File: config.mk
export PLATFORM = asap7
export DESIGN_NAME = fp_mul_pipe
export DESIGN_NICKNAME = d
export VERILOG_FILES = /design/src/rtl/fp_pkg.sv /design/src/rtl/fp_mul_pipe_round.sv /design/src/rtl/fp_mul_pipe.sv
export SDC_FILE = /design/constraint.sdc
export NUM_CORES = 2
export LEC_CHECK = 0
export BUFFER_PORTS_ARGS = -buffer_cell BUFx2_ASAP7_75t_R
export CAP_MARGIN = 20
export CORE_UTILIZATION = 58
export CORNER = WC
export CTS_CLUSTER_DIAMETER = 40
export DETAILED_ROUTE_END_ITERATION = 16
export PLACE_DENSITY = 0.81
export SLEW_MARGIN = 30
export SYNTH_ARGS = -nofsm -noshare
export SYNTH_HDL_FRONTEND = slang
export SYNTH_SLANG_ARGS = --single-unit
File: constraint.sdc
# times in ps, capacitances in fF
create_clock -name clk -period 1530 [get_ports clk]
set_input_delay 76.5 -clock clk [delete_from_list [all_inputs] [get_ports clk]]
set_output_delay 76.5 -clock clk [all_outputs]
set_load 3 [all_outputs]
File: src/rtl/fp_pkg.sv
// -----------------------------------------------------------------------------
// fp_pkg
// Shared definitions for the FloPoCo-format floating-point operators.
//   - exception codes carried in the top two bits of every operand
//   - status-bit indices for the {invalid, overflow, underflow, inexact} vector
//   - exponent bias helper for an arbitrary exponent width
// No ports (package).
// -----------------------------------------------------------------------------
package fp_pkg;

    localparam logic [1:0] EXN_ZERO   = 2'b00;
    localparam logic [1:0] EXN_NORMAL = 2'b01;
    localparam logic [1:0] EXN_INF    = 2'b10;
    localparam logic [1:0] EXN_NAN    = 2'b11;

    // Status vector layout: {invalid, overflow, underflow, inexact}
    localparam int ST_INEXACT   = 0;
    localparam int ST_UNDERFLOW = 1;
    localparam int ST_OVERFLOW  = 2;
    localparam int ST_INVALID   = 3;
    localparam int ST_W         = 4;

    // Exponent bias for a WE-bit biased exponent: 2^(WE-1)-1
    function automatic int fp_bias(input int we);
        return (1 << (we - 1)) - 1;
    endfunction

endpackage

File: src/rtl/fp_mul_pipe_round.sv
// -----------------------------------------------------------------------------
// fp_mul_pipe_round
// Combinational normalise / round-to-nearest-even / range check for the
// significand product of two normal operands.
//
// Parameters: WE exponent width, WF fraction width.
// Ports:
//   prod     in  2*WF+2  product of the two (WF+1)-bit significands (hidden 1s)
//   exp_raw  in  WE+2    Ex+Ey-bias, two's complement
//   exn      out 2       EXN_NORMAL, or EXN_INF on overflow, EXN_ZERO on underflow
//   exp      out WE      result exponent (zero when exn is not normal)
//   frac     out WF      result fraction (zero when exn is not normal)
//   flags    out 4       {invalid(always 0 here), overflow, underflow, inexact}
// -----------------------------------------------------------------------------
module fp_mul_pipe_round
    import fp_pkg::*;
#(
    parameter int WE = 8,
    parameter int WF = 23
) (
    input  logic [2*WF+1:0] prod,
    input  logic [WE+1:0]   exp_raw,
    output logic [1:0]      exn,
    output logic [WE-1:0]   exp,
    output logic [WF-1:0]   frac,
    output logic [ST_W-1:0] flags
);

    localparam int EW = WE + 2;
    localparam logic signed [EW-1:0] EXP_MAX = EW'((1 << WE) - 1);

    logic                 norm;
    logic                 guard;
    logic                 sticky;
    logic                 round_up;
    logic                 carry;
    logic                 ovf;
    logic                 unf;
    logic [WF-1:0]        frac_t;
    logic [WF:0]          frac_r;
    logic signed [EW-1:0] exp_val;

    always_comb begin
        // Product lies in [1,4): bit 2WF+1 set means it needs a right shift.
        norm = prod[2*WF+1];
        if (norm) begin
            frac_t = prod[2*WF:WF+1];
            guard  = prod[WF];
            sticky = |prod[WF-1:0];
        end else begin
            frac_t = prod[2*WF-1:WF];
            guard  = prod[WF-1];
            sticky = |prod[WF-2:0];
        end

        // Ties go to the even fraction (lsb 0).
        round_up = guard & (sticky | frac_t[0]);
        frac_r   = {1'b0, frac_t} + {{WF{1'b0}}, round_up};
        // A carry out leaves frac_r[WF-1:0] all zero, which is the right fraction.
        carry    = frac_r[WF];

        exp_val = exp_raw + EW'(norm) + EW'(carry);
        ovf     = exp_val > EXP_MAX;
        unf     = exp_val < 0;

        flags               = '0;
        flags[ST_OVERFLOW]  = ovf;
        flags[ST_UNDERFLOW] = unf;
        // Overflow to infinity and flush to zero both lose the value.
        flags[ST_INEXACT]   = guard | sticky | ovf | unf;

        if (ovf) begin
            exn  = EXN_INF;
            exp  = '0;
            frac = '0;
        end else if (unf) begin
            exn  = EXN_ZERO;
            exp  = '0;
            frac = '0;
        end else begin
            exn  = EXN_NORMAL;
            exp  = exp_val[WE-1:0];
            frac = frac_r[WF-1:0];
        end
    end

endmodule

File: src/rtl/fp_mul_pipe.sv
// -----------------------------------------------------------------------------
// fp_mul_pipe
// Pipelined FloPoCo-format floating-point multiplier with valid/ready
// handshake on both sides and full backpressure.
//
// Operand format: {exn[1:0], sign, exp[WE-1:0], frac[WF-1:0]}, W = WE+WF+3.
// Parameters: WE (3..15), WF (2..52), NUM_STAGES (0..8).
// Ports:
//   clk        in   rising-edge clock
//   rst_n      in   asynchronous active-low reset (clears stage valids only)
//   in_valid   in   X/Y valid
//   in_ready   out  operand pair accepted when in_valid & in_ready
//   X, Y       in   operands (W bits)
//   out_valid  out  R valid
//   out_ready  in   R consumed when out_valid & out_ready
//   R          out  product (W bits)
// Optional (macro FP_MUL_PIPE_STATUS_EN):
//   status     out  {invalid, overflow, underflow, inexact}, valid with R
//   status_clr in   clears the internal sticky status register
//
// Handshake: a transfer happens on a rising edge where valid and ready are
// both high; stage i loads when it is empty or its content moves onward in
// the same cycle, so bubbles collapse and results leave in acceptance order.
//
// Slice placement: slice 0 after exception decode + significand product,
// slice 1 after normalise/round, any further slices appended at the output.
// NUM_STAGES = 0 makes the block purely combinational.
// -----------------------------------------------------------------------------
module fp_mul_pipe
    import fp_pkg::*;
#(
    parameter  int WE         = 8,
    parameter  int WF         = 23,
    parameter  int NUM_STAGES = 1,
    localparam int W          = WE + WF + 3
) (
    input  logic         clk,
    input  logic         rst_n,
    input  logic         in_valid,
    output logic         in_ready,
    input  logic [W-1:0] X,
    input  logic [W-1:0] Y,
    output logic         out_valid,
    input  logic         out_ready,
`ifdef FP_MUL_PIPE_STATUS_EN
    output logic [ST_W-1:0] status,
    input  logic            status_clr,
`endif
    output logic [W-1:0] R
);

    localparam int PW = 2 * WF + 2;
    localparam int EW = WE + 2;
    localparam logic [EW-1:0] BIAS = EW'(fp_bias(WE));
`ifdef FP_MUL_PIPE_STATUS_EN
    localparam int PB = W + ST_W;
`else
    localparam int PB = W;
`endif

    // ---------------- exception decode and significand product ----------------
    logic [1:0]    x_exn, y_exn;
    logic          x_sign, y_sign;
    logic [WE-1:0] x_exp, y_exp;
    logic [WF-1:0] x_frac, y_frac;

    assign {x_exn, x_sign, x_exp, x_frac} = X;
    assign {y_exn, y_sign, y_exp, y_frac} = Y;

    logic [1:0]    d_exn;
    logic          d_sign;
    logic [PW-1:0] d_prod;
    logic [EW-1:0] d_exp;

    always_comb begin
        d_sign = x_sign ^ y_sign;
        if (x_exn == EXN_NAN || y_exn == EXN_NAN) begin
            d_exn = EXN_NAN;
        end else if ((x_exn == EXN_INF && y_exn == EXN_ZERO) ||
                     (x_exn == EXN_ZERO && y_exn == EXN_INF)) begin
            d_exn = EXN_NAN;
        end else if (x_exn == EXN_INF || y_exn == EXN_INF) begin
            d_exn = EXN_INF;
        end else if (x_exn == EXN_ZERO || y_exn == EXN_ZERO) begin
            d_exn = EXN_ZERO;
        end else begin
            // EXN_NORMAL here means "take the arithmetic path".
            d_exn = EXN_NORMAL;
        end
        d_prod = PW'({1'b1, x_frac}) * PW'({1'b1, y_frac});
        d_exp  = EW'(x_exp) + EW'(y_exp) - BIAS;
    end

    // ---------------- slice 0 outputs (registered or pass-through) -----------
    logic [1:0]    a_exn;
    logic          a_sign;
    logic [PW-1:0] a_prod;
    logic [EW-1:0] a_exp;

    // ---------------- normalise / round ----------------
    logic [1:0]      rnd_exn;
    logic [WE-1:0]   rnd_exp;
    logic [WF-1:0]   rnd_frac;
    logic [ST_W-1:0] rnd_flags;

    fp_mul_pipe_round #(
        .WE (WE),
        .WF (WF)
    ) u_round (
        .prod    (a_prod),
        .exp_raw (a_exp),
        .exn     (rnd_exn),
        .exp     (rnd_exp),
        .frac    (rnd_frac),
        .flags   (rnd_flags)
    );

    logic [W-1:0]  r_d;
    logic [PB-1:0] b_d;

    always_comb begin
        if (a_exn == EXN_NORMAL) begin
            r_d = {rnd_exn, a_sign, rnd_exp, rnd_frac};
        end else begin
            r_d = {a_exn, a_sign, {(WE + WF){1'b0}}};
        end
    end

`ifdef FP_MUL_PIPE_STATUS_EN
    logic [ST_W-1:0] st_d;

    always_comb begin
        if (a_exn == EXN_NORMAL) begin
            st_d = rnd_flags;
        end else begin
            // Every NaN result comes from a NaN-producing exception entry.
            st_d              = '0;
            st_d[ST_INVALID]  = (a_exn == EXN_NAN);
        end
    end

    assign b_d = {st_d, r_d};
`else
    assign b_d = r_d;
`endif

    // ---------------- stage chain ----------------
    logic [PB-1:0] b_out;

    generate
        if (NUM_STAGES == 0) begin : g_comb
            assign a_exn     = d_exn;
            assign a_sign    = d_sign;
            assign a_prod    = d_prod;
            assign a_exp     = d_exp;
            assign b_out     = b_d;
            assign in_ready  = out_ready;
            assign out_valid = in_valid;
        end else begin : g_pipe
            logic [NUM_STAGES-1:0] vld;
            // rdy[i]: stage i may load this cycle; rdy[NUM_STAGES] is the consumer.
            logic [NUM_STAGES:0]   rdy;

            assign rdy[NUM_STAGES] = out_ready;
            for (genvar i = 0; i < NUM_STAGES; i++) begin : g_rdy
                assign rdy[i] = !vld[i] || rdy[i+1];
            end

            always_ff @(posedge clk or negedge rst_n) begin
                if (!rst_n) begin
                    vld <= '0;
                end else begin
                    if (rdy[0]) vld[0] <= in_valid;
                    for (int i = 1; i < NUM_STAGES; i++) begin
                        if (rdy[i]) vld[i] <= vld[i-1];
                    end
                end
            end

            always_ff @(posedge clk) begin
                if (rdy[0] && in_valid) begin
                    a_exn  <= d_exn;
                    a_sign <= d_sign;
                    a_prod <= d_prod;
                    a_exp  <= d_exp;
                end
            end

            if (NUM_STAGES == 1) begin : g_one
                assign b_out = b_d;
            end else begin : g_more
                // b_q[k] is the data register of stage k+1.
                logic [PB-1:0] b_q [NUM_STAGES-1];

                always_ff @(posedge clk) begin
                    if (rdy[1] && vld[0]) b_q[0] <= b_d;
                    for (int k = 1; k < NUM_STAGES - 1; k++) begin
                        if (rdy[k+1] && vld[k]) b_q[k] <= b_q[k-1];
                    end
                end

                assign b_out = b_q[NUM_STAGES-2];
            end

            assign in_ready  = rdy[0];
            assign out_valid = vld[NUM_STAGES-1];
        end
    endgenerate

    assign R = b_out[W-1:0];

`ifdef FP_MUL_PIPE_STATUS_EN
    assign status = b_out[PB-1:W];

    // Sticky flags accumulate over output transfers; a clear in the same
    // cycle as a transfer keeps only the new flags.
    logic [ST_W-1:0] sticky;

    always_ff @(posedge clk or negedge rst_n) begin
        if (!rst_n) begin
            sticky <= '0;
        end else if (out_valid && out_ready) begin
            sticky <= status_clr ? status : (sticky | status);
        end else if (status_clr) begin
            sticky <= '0;
        end
    end
`endif

endmodule

; ---- Word level (Yosys, flattened, before mapping)
; Index checks and enable logic that the tools add are counted.
[classes]
n_lt_le_gt_ge = 2
mux = 12
addsub = 5
bitwise_logic = 3
n_eq_ne = 5
n_reduce_logical = 15
n_mul = 1
[op_table]
columns = operator, count
row1 = two-way mux 23 bit, 3
row2 = multiplier 24 x 24 -> 48 bit, 1
row3 = two-way mux 34 bit, 1
row4 = adder 23 x 1 -> 24 bit, 1
row5 = OR reduction 23 bit, 1
row6 = OR reduction 22 bit, 1
row7 = adder 10 x 1 -> 10 bit, 2
row8 = two-way mux 8 bit, 2
row9 = "> comparator 10 x 9 -> 1 bit, second input constant", 1
row10 = "< comparator 10 x 1 -> 1 bit, second input constant", 1
row11 = "subtractor 9 x 7 -> 10 bit, second input constant", 1
row12 = adder 8 x 8 -> 9 bit, 1
row13 = "equality test 2 bit, second input constant", 4
row14 = logical OR 1 bit, 5
row15 = two-way mux 1 bit, 5
row16 = logical NOT 2 bit, 2
row17 = logical AND 1 bit, 3
row18 = OR reduction 3 bit, 1
row19 = "equality test 2 x 1 -> 1 bit, second input constant", 1
row20 = two-way mux 2 bit, 1
row21 = OR reduction 2 bit, 1
row22 = bitwise AND 1 bit, 1
row23 = logical NOT 1 bit, 1
row24 = OR 1 bit, 1
row25 = XOR 1 bit, 1
[totals]
register_bits = 62
out_inout_bits = 36
elab_cells = 49
in_bits = 72

; ---- Depth between registers and ports, before layout
[logic_depth]
depth_word = 10
ltp_mapped = 29
ltp_nobuf = 26

; ---- Cells and area by module
; A second synthesis with hierarchy kept.
[unflattened]
cells_unflattened = 3195
area_unflattened_um2 = 339.116
[by_module_without_submodules]
columns = module, cells_each, area_per_inst_um2, n_inst, seq_area_each_um2
row1 = fp_mul_pipe, 2911, 309.650, 1, 18.167
row2 = fp_mul_pipe_round, 284, 29.466, 1, 0.000

; ---- Least setup slack after synthesis
; Ideal clock, no wire load.
[synth_path]
path_kind = input port to flip-flop
startpoint = in Y[6]
endpoint = reg a_prod[46]
n_path_buf = 3
t_arrival_ps = 1446.7
required_time_ps = 1501.6
setup_ps = 28.4
stages = 26
setup_slack_ps = 54.9
path_cell_list = BUFx2 BUFx2 BUFx2 NAND2x1 FAx1 FAx1 INVx1 FAx1 INVx1 FAx1 INVx1 FAx1 INVx1 FAx1 INVx1 FAx1 OA22x2 OR4x1 OA211x2 OA21x2 OA31x2 OA31x2 OA21x2 OA211x2 XNOR2x2 OA21x2
[synth_via]
elab_chain_cells = 1
[synth_rtl]
columns = item, line_no
row1 = "start, declared", fp_mul_pipe.sv:42  ; input logic [W-1:0] Y,
row2 = multiplier 24 x 24 -> 48 bit, fp_mul_pipe.sv:90  ; d_prod = PW'({1'b1, x_frac}) * PW'({1'b1, y_frac});
row3 = "end signal, assigned", fp_mul_pipe.sv:184  ; a_prod <= d_prod;
row4 = "end, declared", fp_mul_pipe.sv:97  ; logic [PW-1:0] a_prod;
; Every way passes these cells.
; A chain may end at the register's enable or synchronous reset.

; ---- Final worst setup path
[layout_path]
startpoint = in Y[2]
endpoint = reg a_prod[47]
; Same word-level chain as after synthesis.

==> impl_metrics.tcl <==
set metrics [dict create \
    status "complete, no violations" \
    dr.pass1.iters 4 \
    min_period_over_period 0.953 \
    setup_violations 0 \
    max_slew_margin 0.357 \
    synthTopCellsByCount "INVx1 (799), AND2x2 (554), FAx1 (474), NAND2x1 (147), XNOR2x2 (143)" \
    reg2reg_depth 6 \
    cp_common_cell "FAx1" \
    path_clk_slew_ps 21 \
    gp_congestion 0.620 \
    synth_flop_cell "DFFHQNx1" \
    async_reset_ff_frac 0.0161 \
    start_util 0.588 \
    max-cap-violations 0 \
    grtUsageTotal 0.120 \
    drc 0 \
    ant_nets 0 \
    final_util 0.608 \
    rows 86 \
    core_sq_um 544 \
    synth_top_cell_by_area "FAx1" \
    r2r_end "a_prod[44]" \
    cp_max_fo 18 \
    grt_pass1_vias 22200 \
    vias 22000 \
    critPathBufInv 6 \
    fmax_mhz 686 \
    pin_count 108 \
    avgViaCountPerCell 6.84 \
    drive_gt1_frac 0.391 \
    ys_ff_latch 62 \
    clock_latency_ps 73 \
    period_needed_ps 1459 \
    drv_slew 0 \
    multi_input_area_sq_um 256 \
    post-synth-top-area-fraction 0.303 \
    die_area_sq_um 649 \
    cts_tree "done" \
    synth_cells 2980 \
    required_ps 1585 \
    cts_made_buffers 9 \
    end_kind "register" \
    cp_slowest_cell "FAx1" \
    cp_data_arrival_time_ps 1514 \
    synth_cell_types 44 \
    grt_pass1_wl_um 10400 \
    skew_ps 2.63 \
    crit_path_max_incr_delay_ps 128 \
    timing.rr.start "out_valid" \
    fin_ws_ps 71.4 \
    htreeDepth 3 \
    die_h_um 25.5 \
    avgRoutedWirePerCell_um 1.93 \
    finalNetCount 3580 \
    n_antenna_cell 0 \
    post-dp-hpwl_um 5490 \
    n_fill_cell 2722 \
    crit_family "compound AO/OA/AOI/OAI gates" \
    synth.most_common_cell "INVx1" \
    ys_warn_count 1 \
    portBuffers 107 \
    netlist_area_sq_um 320 \
    syn_nets 3526 \
    die_w_um 25.5 \
    gr-total-overflow 0 \
    routed_wl_um 6210 \
    regArea_sq_um 18.2 \
    hp-class "in2async" \
    cts.sinks 62 \
    cp-start-kind "input pin" \
    reg2reg_slack_ps 1004 \
    yosys-top-cells-area "FAx1 (30%), AND2x2 (15%), INVx1 (11%)" \
    cts_resized 0 \
    root_buffer "BUFx8" \
    worstMarginPinSlew_ps 206 \
    clockBufferDepth 2 \
    dpl_worst_slack_ps -15.4 \
    syn_avg_cell_area_sq_um 0.107 \
    finalHoldViolCount 0 \
    crit_type "in2reg" \
    grt_max_degree 38 \
    rsz0062_at_grt "false" \
    synth_seq_area_share 0.0568 \
    syn_to_final_growth_pct 3.43 \
    first_iter_violations 519 \
]
==> layer usage <==
layer | up-vias | share of wire | wire [um] | global-route usage
M1 | 7746 | - | - | -
M2 | 12600 | 0.32 | 1980 | 0.281
M3 | 1564 | 0.54 | 3340 | 0.264
M4 | 78 | 0.13 | 832 | 0.0229
M5 | 0 | 0.010 | 64 | 0.0101
M6 | 0 | 0 | 0 | 0
M7 | - | 0 | 0 | 0
==> kinds of logic (layout without fill, tap and decap cells) <==
kind of cell               after synthesis  in the layout  synth area share
AOI/OAI and AO/OA                      256            256            0.0892
and+or+nand+nor                        963            963             0.270
other                                    1              1          0.000137
DFF                                     62             62            0.0568
adders and majority gates              512            512             0.318
xor gates and xnor gates               245            245             0.123
buffers and inverters                  941           1000             0.143
==> state kept, by name, indices dropped and copies added, names as in the netlist <==
name       cells
a_exp         10
a_prod        48
a_sign         1
out_valid      1
a_exn          2
==> what timing repair did <==
action                                 in CTS  in global routing
setup buffers                               0                  0
hold buffers                                1                  0
endpoints found under the hold margin       1                  0
==> cell usage in the layout, fill, tap and decap left out, types with 4 or more instances in the layout <==
cell	instances
INVx1	799
AND2x2	554
FAx1	474
BUFx2	167
NAND2x1	147
XNOR2x2	143
XOR2x2	102
AO21x1	76
NOR2x1	75
OA21x2	69
DFFHQNx1	60
AND3x1	53
MAJx2	38
OR3x1	37
OR2x2	35
AOI21x1	28
OA211x2	18
OR4x1	16
OAI21x1	15
AND4x1	14
BUFx3	14
AND2x4	10
OA22x2	9
OAI22x1	9
BUFx8	9
AO221x1	7
AND5x1	6
NAND3x1	6
AO32x1	5
OR5x1	5
AOI211x1	5
NOR3x1	4
==> through the flow <==
step	hold slack, ps	setup TNS, ps	cell area [sq um]	cells
final	11.5	0	331	3211
after floorplan	48.3	0	320	2980
after detailed placement	66.9	-29.9	327	3185
after global placement	66.9	0	327	3177
after CTS	8.56	0	330	3202
after global routing	7.66	0	331	3211
==> how the worst max path moves through the flow <==
| stage | start | end | slack [ps] | cells past startpoint |
|---|---|---|---|---|
| 6_report | Y[2] | a_prod[47] | 71 | 28 |
| 5_1_grt | Y[2] | a_prod[47] | 5 | 28 |
| 4_1_cts | Y[2] | a_prod[47] | 63 | 28 |
| 3_5_place_dp | Y[2] | a_prod[45] | -15 | 28 |
| 3_3_place_gp | Y[3] | a_prod[46] | 20 | 26 |
| 2_1_floorplan | Y[6] | a_prod[46] | 55 | 26 |
==> cell type report <==
cell class	count	area share
Clock inverter	3	0.000750
Clock buffer	13	0.00741
Timing Repair Buffer	184	0.0418
Tap cell	172	0.0152
Inverter	800	0.106
Tie cell	1	0.000132
Multi-Input combinational cell	1976	0.774
Sequential cell	62	0.0550
==> worst register-to-register path, stage by stage (launching register included) <==
cell and delay [ps]:
DFFASRHQNx1 94, OR2x2 78, NAND2x1 78, BUFx3 58, BUFx2 106, OR3x1 56
OA211x2 39
Power is not shown: default switching activity piles up to over one toggle a cycle in this logic, so the estimate is an artifact.
